===== src/rtl/inst_queue.sv =====
// Instruction queue between the instruction-memory stage and decode.
// Holds up to DEPTH {pc, inst} beats and presents the oldest through registered head outputs.
module inst_queue #(
  parameter int          DEPTH = 4,
  parameter int          AW    = 2,
  parameter logic [31:0] NOP   = 32'h00000013
) (
  input  logic          clk,
  input  logic          rst,
  input  logic          valid_i,
  output logic          ready_o,
  input  logic [31:0]   pc_i,
  input  logic [31:0]   inst_i,
  input  logic          flush_i,
  output logic          valid_ro,
  input  logic          ready_i,
  output logic [31:0]   pc_ro,
  output logic [31:0]   inst_ro,
  output logic          illegal_ro,
  output logic [AW:0]   count_o
);

  localparam logic [AW:0] CNT_FULL = (AW+1)'(DEPTH);

  typedef struct packed {
    logic [31:0] pc;
    logic [31:0] inst;
    logic        illegal;
  } entry_t;

  entry_t        mem_q [DEPTH];
  entry_t        mem_d [DEPTH];
  logic [AW-1:0] wr_ptr_q, wr_ptr_d;
  logic [AW-1:0] rd_ptr_q, rd_ptr_d;
  logic [AW-1:0] rd_next;
  logic [AW:0]   count_q, count_d;
  logic [AW:0]   avail;
  logic          valid_ro_q, valid_ro_d;
  logic [31:0]   pc_ro_q, pc_ro_d;
  logic [31:0]   inst_ro_q, inst_ro_d;
  logic          illegal_ro_q, illegal_ro_d;
  logic          push, pop;

  assign ready_o = (count_q != CNT_FULL);
  assign push    = valid_i && ready_o;
  assign pop     = valid_ro_q && ready_i;

  always_comb begin
    mem_d = mem_q;
    if (push && !flush_i) begin
      mem_d[wr_ptr_q] = '{pc: pc_i, inst: inst_i, illegal: (inst_i[1:0] != 2'b11)};
    end

    rd_next  = rd_ptr_q + AW'(pop);
    // Only entries already in storage before this edge may reach the head,
    // which gives the one-cycle push-to-head latency with no bypass.
    avail    = count_q - (AW+1)'(pop);
    wr_ptr_d = wr_ptr_q + AW'(push);
    rd_ptr_d = rd_next;
    count_d  = count_q + (AW+1)'(push) - (AW+1)'(pop);

    valid_ro_d   = (avail != '0);
    pc_ro_d      = pc_ro_q;
    inst_ro_d    = NOP;
    illegal_ro_d = 1'b0;
    if (avail != '0) begin
      pc_ro_d      = mem_q[rd_next].pc;
      inst_ro_d    = mem_q[rd_next].inst;
      illegal_ro_d = mem_q[rd_next].illegal;
    end

    if (flush_i) begin
      wr_ptr_d     = '0;
      rd_ptr_d     = '0;
      count_d      = '0;
      valid_ro_d   = 1'b0;
      inst_ro_d    = NOP;
      illegal_ro_d = 1'b0;
    end
  end

  always_ff @(posedge clk) begin
    mem_q <= mem_d;
  end

  always_ff @(posedge clk) begin
    if (!rst) begin
      wr_ptr_q     <= '0;
      rd_ptr_q     <= '0;
      count_q      <= '0;
      valid_ro_q   <= 1'b0;
      pc_ro_q      <= '0;
      inst_ro_q    <= NOP;
      illegal_ro_q <= 1'b0;
    end else begin
      wr_ptr_q     <= wr_ptr_d;
      rd_ptr_q     <= rd_ptr_d;
      count_q      <= count_d;
      valid_ro_q   <= valid_ro_d;
      pc_ro_q      <= pc_ro_d;
      inst_ro_q    <= inst_ro_d;
      illegal_ro_q <= illegal_ro_d;
    end
  end

  assign valid_ro   = valid_ro_q;
  assign pc_ro      = pc_ro_q;
  assign inst_ro    = inst_ro_q;
  assign illegal_ro = illegal_ro_q;
  assign count_o    = count_q;

endmodule


===== config.mk =====
export PLATFORM = asap7
export DESIGN_NAME = inst_queue
export DESIGN_NICKNAME = d
export VERILOG_FILES = /design/src/rtl/inst_queue.sv
export SDC_FILE = /design/constraint.sdc
export NUM_CORES = 1
export LEC_CHECK = 0
export BUFFER_PORTS_ARGS = -buffer_cell BUFx2_ASAP7_75t_R
export CORE_MARGIN = 3
export CORE_UTILIZATION = 60
export CORNER = BC
export CTS_BUF_LIST = BUFx8_ASAP7_75t_R BUFx16f_ASAP7_75t_R
export CTS_CLUSTER_DIAMETER = 15
export DETAILED_ROUTE_END_ITERATION = 10
export PLACE_DENSITY_LB_ADDON = 0.15
export SYNTH_ARGS = -nofsm -noshare
export SYNTH_HDL_FRONTEND = slang
export SYNTH_SLANG_ARGS = --single-unit

===== constraint.sdc =====
# times in ps, capacitances in fF
create_clock -name clk -period 271 [get_ports clk]
set_clock_uncertainty 15 [all_clocks]
set_input_delay 54.2 -clock clk [delete_from_list [all_inputs] [get_ports clk]]
set_output_delay 54.2 -clock clk [all_outputs]
set_load 1 [all_outputs]

==> metrics, run 1 <==
post-synth top area cell=DFFHQNx1; Max stage delay on crit path=48 ps; Max clock buf depth=3; CTS tree=done; Net Count, Synth=1601; post-synthesis async set-or-reset flop share=0%; Area contributors post-synth=DFFHQNx1 (46%), AO21x1 (13%), NOR2x1 (10%), OA21x2 (6.2%), AOI211x1 (5.5%); crit-path max FO=64; maximum number of pins on one net before global-route repair=66; Fill cells=1747; Setup crit start kind=flip-flop; Placer Congestion=0.545; vias in the first global route=12800; P per Cell Area=21500 nW/um^2; Antenna Cells=0; Synth Cell Area=212 um^2; Finished Layout Cells=1843; Tot GR Track Use=8.26%; CP required=314 ps; HP Class=in -> reg; clock share of power=28.1%; Antenna Nets Post-Route=0; DR WL/cell=2.35 um; Row Count=68; post-layout min period=254 ps; sequential share of power=51.9%; status=completed; arrival time at the worst endpoint=297 ps; core area=344 um^2; area grow syn2layout=10.7%; NetSw=0.00126 W; Seq. cell area=97.1 um^2; die area=615 um^2; WL final=4330 um; library cells used by synthesis=26; Sink Count=333; Mapped Cells=1531; Max Freq=3930 MHz; RSZ-0062 raised after global routing=false; top_reg_cell synth=DFFHQNx1; Iter 0 DRT Violations=293; Clock Latency Late Sink=62 ps; CTS clock-pin slew for the worst setup and hold paths=13 ps; Die X-Extent=24.8 um; Post-route DRC=0; total CTS buffers=39; die height=24.8 um; Internal=0.00378 W; Gate power share=19.9%; critical path, cell by cell=NAND2x1, OA21x2, AND4x2, BUFx24, NOR2x1, AO21x1; Worst VDD drop=4.92 mV; dpl cells=1714; Slew @ Worst Pin=146 ps; # setup viols final=0; DR vias=13800; top cell type's share of synthesized area=45.8%; Post-synth top cells=DFFHQNx1 (333), AO21x1 (317), NOR2x1 (254); post-CTS resize count=0; postcts setup bufs=0; drt first pass iters=4; grt ovf=0; static leakage=140 nW; Multi-input gate area=100 um^2; final setup TNS=0 ps; first-pass GRT wire length=6730 um; CP Capture Type=flip-flop; Starting Density=61.6%; CP max-delay cell=DFFHQNx1; share of layout cells above drive strength 1=28.6%; Avg Cell Area, Syn=0.138 um^2; CP Class=reg -> reg; hpwl dp=2690 um; Max-Slew Margin vs Limit=54.2%; vias per cell=7.51; max cap viols=0; switching part of the total=25.0%; fin. max-slew vios=0; final net count=1754; # port buffers=138; flops & latches, synth=333; most common cell in the netlist=DFFHQNx1; I/O pins=139; Tcrit/Tclk final=93.9%; CTS root buf=BUFx8; H-tree level count=2; sequential-to-total area share from yosys stat=45.8%; Hold Fails Final Rpt=0; Warnings, synthesis=1
path summary, 6_finish.rpt:
kind / start / end / slack [ps] / depth (start not counted)
worst min register to register: mem_q[130] / mem_q[130] / 22 / 1
worst max register to register: count_o[0] / mem_q[89] / 17 / 6
worst min-delay path: inst_i[21] / mem_q[152] / 5 / 3
worst max-delay path: count_o[0] / mem_q[89] / 17 / 6
area by class of cell:
| type | count | area share, % |
|---|---|---|
| Clock buffer | 46 | 3.43 |
| Timing Repair Buffer | 244 | 8.80 |
| Tap cell | 136 | 1.69 |
| Inverter | 84 | 1.58 |
| Multi-Input combinational cell | 982 | 42.8 |
| Clock inverter | 18 | 0.348 |
| Sequential cell | 333 | 41.4 |
metal layers:
metal | share of wire (%) | routed length [um] | track usage (%)
M3 | 47 | 2040 | 16.5
M5 | 3.6 | 154 | 2.07
M6 | 0.023 | 1 | 0
M7 | 0 | 0 | 0
M2 | 38 | 1660 | 18.7
M4 | 11 | 469 | 2.84
cell usage in the layout (no fill, tap or decap), types with 11 or more instances in the layout:
cell type,netlist,routed
BUFx8,0,46
OA31x2,31,31
OR3x1,62,62
AO21x1,317,317
AND2x2,11,11
INVx1,81,97
BUFx3,30,17
AOI211x1,67,67
BUFx6f,3,21
DFFHQNx1,333,333
AOI21x1,38,38
BUFx2,82,203
NOR2x1,254,254
OA21x2,129,129
AND3x1,43,40
repair_timing:
item | 4_1_cts | 5_1_grt
endpoints found under the hold margin | 254 | 0
endpoints found under the setup margin | 0 | 0
hold buffers | 65 | 0
kinds of logic (layout without fill, tap and decap cells):
kind of cell             count (synthesis)  count (layout)  synth area share, %
AO/OA/AOI/OAI                          590             590                 30.7
XOR/XNOR                                 8               8                0.612
adder cells (fa/ha/maj)                  1               1               0.0963
buffers and inverters                  216             392                 6.95
flip-flops                             333             333                 45.8
AND/OR/NAND/NOR                        383             383                 15.8
critical path: cells and delay by family (launching register included):
| kind | cells | cell delay, ps |
|---|---|---|
| AO/OA/AOI/OAI | 2 | 43 |
| flip-flops | 1 | 48 |
| buffers and inverters | 1 | 25 |
| AND/OR/NAND/NOR | 3 | 73 |
registers in the layout, summed over array words and instances, names as in the netlist:
signal and count:
count_o 3, rd_ptr_q 2, inst_ro 32, mem_q 260, wr_ptr_q 2, valid_ro 1, illegal_ro 1, pc_ro 32
stage by stage:
step	hold slack [ps]	setup WS [ps]	utilization [%]	area, um^2	total power [W]
floorplan	19.4	33.9	-	212	0.00351
CTS	2.52	30.3	68.2	235	0.00506
detailed placement	21.4	29.6	64.3	221	0.00366
finish	5.42	16.6	68.2	235	0.00504
global placement	20.5	33.1	64.3	221	0.00364
global route	2.18	19.8	68.2	235	0.00518
power by group through the flow:
stage | Combinational (W) | Sequential [W] | Clock [W]
floorplan | 0.000858 | 0.00266 | 0
global placement | 0.000971 | 0.00267 | 0
detailed placement | 0.000981 | 0.00268 | 0
CTS | 0.00101 | 0.00262 | 0.00143
global route | 0.00106 | 0.00264 | 0.00149
finish | 0.00100 | 0.00262 | 0.00142
Power figures use the tool's default switching activity.
==> inputs of run 2 (changes only) <==
--- a/config.mk
+++ b/config.mk
@@ -5,6 +5,7 @@
 export SDC_FILE = /design/constraint.sdc
 export NUM_CORES = 1
 export LEC_CHECK = 0
+export ABC_AREA = 1
 export BUFFER_PORTS_ARGS = -buffer_cell BUFx2_ASAP7_75t_R
 export CORE_MARGIN = 3
 export CORE_UTILIZATION = 60
==> metrics, run 2 <==
Largest register FFs=260 (unchanged); Net Count, Synth=1829 (+14%); # port buffers=138 (unchanged); Max Freq=4090 MHz (+4.1%); Total Power=0.00494 W (-2.0%); share of layout cells above drive strength 1=17.8% (-11 points); CP top delay family=simple AND/OR/NAND/NOR gates; switching part of the total=27.7% (+2.7 points); total CTS buffers=39 (unchanged); HP Start=inst_i[27]; Max clock buf depth=3 (unchanged); sequential-to-total area share from yosys stat=41.6% (-4.2 points); Avg Cell Area, Syn=0.133 um^2 (-4.1%); Setup crit start kind=flip-flop; crit-path max FO=58 (-9.4%); reg2reg setup slack=27 ps (+10 ps); WL final=4370 um (+1.1%); Synth Cell Area=234 um^2 (+10%); Max-Slew Margin vs Limit=59.8% (+5.5 points); Slew @ Worst Pin=129 ps (-17.7 ps); post-synthesis async set-or-reset flop share=0% (unchanged); Tcrit/Tclk final=90.2% (-3.7 points); Top reg by flops=mem_q; Tot GR Track Use=7.97% (-0.29 points); CP Capture Type=flip-flop; arrival time at the worst endpoint=289 ps (-8 ps); HP Class=in -> reg; commonest non-fill, non-tap cell in the layout=OAI21x1; fin. max-slew vios=0 (unchanged); RSZ-0062 raised after global routing=false; Antenna Nets Post-Route=0 (unchanged); most used cells in the layout excluding fill and tap cells=OAI21x1 (490), DFFHQNx1 (333), NAND2x1 (267), INVx1 (216), BUFx2 (202); H-tree level count=2 (unchanged); NetSw=0.00137 W (+8.5%); CP Class=reg -> reg; grt ovf=0 (unchanged); final setup TNS=0 ps (unchanged); DR WL/cell=2.08 um (-11%); final net count=2005 (+14%); Post-route DRC=0 (unchanged); flops & latches, synth=333 (unchanged); grt M3 use=16.1% (-0.39 points); CP required=316 ps (+2 ps); Mapped Cells=1759 (+15%); WP buf/inv=1 (unchanged); Sink Count=333 (unchanged); CTS clock-pin slew for the worst setup and hold paths=12 ps (about the same); clock share of power=30.7% (+2.6 points); Iter 0 DRT Violations=170 (-42%); Post-synth top cells=OAI21x1 (490), DFFHQNx1 (333), NAND2x1 (270); post-synth top area cell=DFFHQNx1; Die X-Extent=25.7 um (+3.8%); Clock Latency Late Sink=63 ps (about the same); area grow syn2layout=10.5%; setup ws final=26.7 ps (+10.0 ps); drt first pass iters=4 (unchanged); Gate power share=16.9% (-3.0 points); status=completed; Row Count=72 (+5.9%); vias per cell=6.93 (-7.8%); dpl ws=20.4 ps (-9.18 ps); # setup viols final=0 (unchanged); Antenna Cells=0 (unchanged); Internal=0.00357 W (-5.6%); worst r2r src=count_o[1]; Critical Path Start=count_o[1]; die area=662 um^2 (+7.6%); Fill cells=2053 (+18%); I/O pins=139 (unchanged); GRT busiest layer=M2; die height=25.7 um (+3.8%); Worst VDD drop=5.39 mV (+9.7%); maximum number of pins on one net before global-route repair=59 (-11%); GRT M2 Usage=17.7% (-1.1 points); vias in the first global route=13700 (+7.1%); top_reg_cell synth=DFFHQNx1; DR vias=14600 (+5.2%); top cell type's share of synthesized area=41.6% (-4.2 points); Max stage delay on crit path=40 ps (-7 ps); Warnings, synthesis=1 (unchanged); Hold Fails Final Rpt=0 (unchanged); most common cell in the netlist=OAI21x1; Area contributors post-synth=DFFHQNx1 (42%), OAI21x1 (24%), NAND2x1 (10%), NOR2x1 (6.6%), AOI21x1 (6.3%); hpwl dp=3150 um (+17%); static leakage=166 nW (+19%); CTS tree=done; CTS root buf=BUFx8; critical path, cell by cell=NAND2x1, OAI21x1, NOR2x2, NAND2x2, NOR2x2, BUFx24, NAND2x1, OAI21x1; library cells used by synthesis=22 (-15%); GR Layer Usage M4=2.79% (-0.052 points); CP max-delay cell=DFFHQNx1; sequential share of power=52.4% (+0.5 points); max cap viols=0 (unchanged); first-pass GRT wire length=7020 um (+4.3%); post-layout min period=244 ps (-10.0 ps); P per Cell Area=19200 nW/um^2 (-11%); core area=382 um^2 (+11%); Placer Congestion=0.549 (+0.64%); Starting Density=61.1% (-0.51 points)
-- run 2: cell count changes after synthesis, moves of 41 or more --
cell      before  now
AND3x1        43    2
OR3x1         62    0
OA21x2       129    2
NAND2x1        8  270
OAI21x1        0  490
NOR2x1       254  176
AO21x1       317    2
AOI211x1      67    0
INVx1         81  204
AOI21x1       38  127
-- run 2: kinds of logic (layout without fill, tap and decap cells) --
kind of cell,Yosys count,in the layout,synth area share [%]
AOI/OAI and AO/OA,621,621,31.0
xor gates and xnor gates,2,2,0.137
adders and majority gates,1,1,0.0874
buffers and inverters,338,539,9.53
DFF,333,333,41.6
and+or+nand+nor,464,464,17.7
-- run 2: tightest hold or removal path: cells and delay by family --
family | cells | cell delay, ps
simple gates | 1 | 11
compound gates | 1 | 6
buf+inv | 2 | 27
-- run 2: power groups by stage --
stage,logic [W],clock network [W],registers (W)
after detailed placement,0.000819,0,0.00265
final,0.000834,0.00152,0.00259
after floorplan,0.000687,0,0.00263
after CTS,0.000842,0.00153,0.00259
after global routing,0.000886,0.00159,0.00261
after global placement,0.000805,0,0.00265
-- run 2: path summary, 6_finish.rpt --
check / to / cells past startpoint
max: mem_q[115] / 8
min: mem_q[223] / 4
max reg2reg: mem_q[115] / 8
min reg2reg: mem_q[230] / 1
-- run 2: area by class of cell --
cell class              instances  area, um^2  area share (%)
inverters                     206        9.04            3.50
flip-flops and latches        333        97.1            37.6
repair buffers                267        23.2            8.97
multi-input cells            1088         115            44.5
clock buffers                  51        8.92            3.46
clock inverters                15       0.729           0.283
well taps                     144        4.20            1.63
-- run 2: routing by layer --
| layer | share of wire (%) | wire length, um |
|---|---|---|
| M2 | 37 | 1630 |
| M3 | 49 | 2150 |
| M4 | 9.9 | 434 |
| M5 | 3.5 | 153 |
| M6 | 0 | 0 |
| M7 | 0 | 0 |
-- run 2: through the flow --
| step | std cells | hold slack, ps | utilization, % | instance area [um^2] |
|---|---|---|---|---|
| 6_report | 2104 | 7.55 | 67.5 | 258 |
| 5_1_grt | 2104 | 3.57 | 67.5 | 258 |
| 4_1_cts | 2104 | 3.29 | 67.5 | 258 |
| 3_5_place_dp | 1974 | 20.0 | 63.8 | 244 |
| 3_3_place_gp | 1974 | 19.7 | 63.8 | 244 |
| 2_1_floorplan | 1759 | 19.0 | - | 234 |
-- run 2: timing repair --
action | in CTS | in global routing
gates resized for setup | 0 | 1
hold buffers | 64 | 0
setup buffers | 0 | 0
hold endpoints to repair | 256 | 0
setup endpoints to repair | 0 | 15
==> inputs of run 3 (changes only) <==
--- a/config.mk
+++ b/config.mk
@@ -6,13 +6,14 @@
 export NUM_CORES = 1
 export LEC_CHECK = 0
 export ABC_AREA = 1
-export BUFFER_PORTS_ARGS = -buffer_cell BUFx2_ASAP7_75t_R
 export CORE_MARGIN = 3
 export CORE_UTILIZATION = 60
 export CORNER = BC
-export CTS_BUF_LIST = BUFx8_ASAP7_75t_R BUFx16f_ASAP7_75t_R
+export CTS_BUF_LIST = BUFx4_ASAP7_75t_R
 export CTS_CLUSTER_DIAMETER = 15
 export DETAILED_ROUTE_END_ITERATION = 10
+export DONT_BUFFER_PORTS = 1
+export HOLD_SLACK_MARGIN = 2.0
 export PLACE_DENSITY_LB_ADDON = 0.15
 export SYNTH_ARGS = -nofsm -noshare
 export SYNTH_HDL_FRONTEND = slang
==> metrics, run 3 (synthesized netlist as in run 2, its figures left out) <==
CTS clock-pin slew for the worst setup and hold paths=14 ps (+2 ps); fin area=268 um^2 (+4.0%); die area=662 um^2 (unchanged); final net count=2163 (+7.9%); Seq. cell area=97.1 um^2 (about the same); Die X-Extent=25.7 um (unchanged); Iter 0 DRT Violations=148 (-13%); fin. max-slew vios=0 (unchanged); Largest register FFs=260 (unchanged); commonest non-fill, non-tap cell in the layout=OAI21x1; Tot GR Track Use=8.37% (+0.39 points); I/O pins=139 (unchanged); most used cells in the layout excluding fill and tap cells=OAI21x1 (490), BUFx2 (344), DFFHQNx1 (332), NAND2x1 (265), INVx1 (204); Starting Density=61.1% (unchanged); Top reg by flops=mem_q; post-layout min period=316 ps (+71.5 ps); CTS root buf=BUFx4; crit-path max FO=60 (+3.4%); CTS tree=done; vias per cell=6.76 (-2.3%); arrival time at the worst endpoint=372 ps (+83 ps); Cell Area, Placed=233 um^2 (-4.3%); # setup viols final=16 (+16); # port buffers=0 (-100%); Max-Slew Margin vs Limit=26.4% (-33 points); max cap viols=0 (unchanged); maximum number of pins on one net before global-route repair=61 (+3.4%); Row Count=72 (unchanged); CP max-delay cell=DFFHQNx2; Fill cells=1966 (-4.2%); P per Cell Area=18400 nW/um^2 (-4.2%); Max Freq=3170 MHz (-23%); Clock Latency Late Sink=77 ps (+13 ps); Setup crit start kind=flip-flop; first-pass GRT wire length=7370 um (+5.0%); area grow syn2layout=14.9%; CP Capture Type=flip-flop; grt ovf=0 (unchanged); Max clock buf depth=3 (unchanged); Placer Congestion=0.543 (-1.1%); DR vias=15400 (+5.5%); die height=25.7 um (unchanged); Hold Fails Final Rpt=0 (unchanged); Worst VDD drop=4.81 mV (-11%); Antenna Nets Post-Route=0 (unchanged); vias in the first global route=14700 (+7.2%); share of layout cells above drive strength 1=25.1% (+7.3 points); WL final=4640 um (+6.0%); total CTS buffers=56 (+44%); Post-route DRC=0 (unchanged); CP Class=reg -> reg; H-tree level count=2 (unchanged); WP buf/inv=3 (+2); Max stage delay on crit path=51 ps (+10 ps); failing checks=setup timing; Sink Count=333 (unchanged); CP top delay family=simple AND/OR/NAND/NOR gates; DR WL/cell=2.04 um (-1.9%); static leakage=174 nW (+4.8%); Slew @ Worst Pin=235 ps (+107 ps); Tcrit/Tclk final=117% (+26 points); Layout Utilization=70.2% (+2.7 points); Antenna Cells=0 (unchanged); core area=382 um^2 (unchanged); Multi-input gate area=115 um^2 (+0.19%); setup ws final=-44.9 ps (-71.5 ps); status=finished, violations left; CP required=327 ps (+11 ps); hpwl dp=3010 um (-4.6%); drt first pass iters=4 (unchanged); HP Class=in -> reg; critical path, cell by cell=OAI21x1, NOR2x2, NAND2x2, NOR2x2, BUFx24, NAND2x2, BUFx2, OAI21x1, BUFx2
==> run 3: cell types whose count changed in the layout (fill, tap and decap cells not counted), sizes merged <==
cell | before | now
INV | 221 | 220
BUF | 318 | 488
AND3 | 2 | 3
==> run 3: worst register-to-register path: stages, from the launching register on <==
cell and delay [ps]:
DFFHQNx2 51, OAI21x1 24, NOR2x2 16, NAND2x2 15
NOR2x2 17, BUFx24 25, NAND2x2 101, BUFx2 19
OAI21x1 7, BUFx2 20
==> run 3: layout make-up <==
| class | instances | area share [%] |
|---|---|---|
| timing repair buffer | 407 | 12.6 |
| sequential | 333 | 36.2 |
| clock buffer | 81 | 3.08 |
| multi-input combinational | 1089 | 42.9 |
| inverter | 206 | 3.37 |
| clock inverter | 14 | 0.310 |
| tap | 144 | 1.57 |
==> run 3: power breakdown <==
part,switching [W],leakage [nW],internal (W)
combinational,0.000500,118,0.000432
sequential,0.000241,48.8,0.00235
clock,0.000684,6.64,0.000719
total,0.00142,174,0.00350
==> run 3: worst paths after layout <==
path	from	end	slack (ps)	depth (start not counted)
hold reg to reg	mem_q[105]	mem_q[105]	20	1
hold / removal	inst_i[15]	mem_q[211]	7	5
setup reg to reg	count_o[2]	mem_q[154]	-45	9
setup / recovery	count_o[2]	mem_q[154]	-45	9
==> run 3: layer usage <==
metal	vias up	track usage, %	wire, um
M1	6270	-	-
M2	8275	17.5	1670
M3	670	17.4	2320
M4	160	3.23	480
M5	4	2.31	168
M6	0	0	0
M7	-	0	0
==> run 3: stage by stage <==
stage	setup TNS [ps]	setup WS, ps	hold WS [ps]	std cells	total power [W]
after floorplan	0	27.9	19.0	1759	0.00331
after global placement	0	22.9	19.7	1826	0.00336
after detailed placement	0	16.5	19.9	1826	0.00338
after CTS	0	1.32	2.16	2250	0.00493
after global routing	-207	-29.6	2.02	2274	0.00508
final	-397	-44.9	6.55	2274	0.00492
==> run 3: timing repair <==
action / CTS / global route
hold buffers: 329 / 15
setup endpoints to repair: 0 / 45
hold endpoints to repair: 302 / 30
setup buffers: 0 / 8
resized for setup: 0 / 4
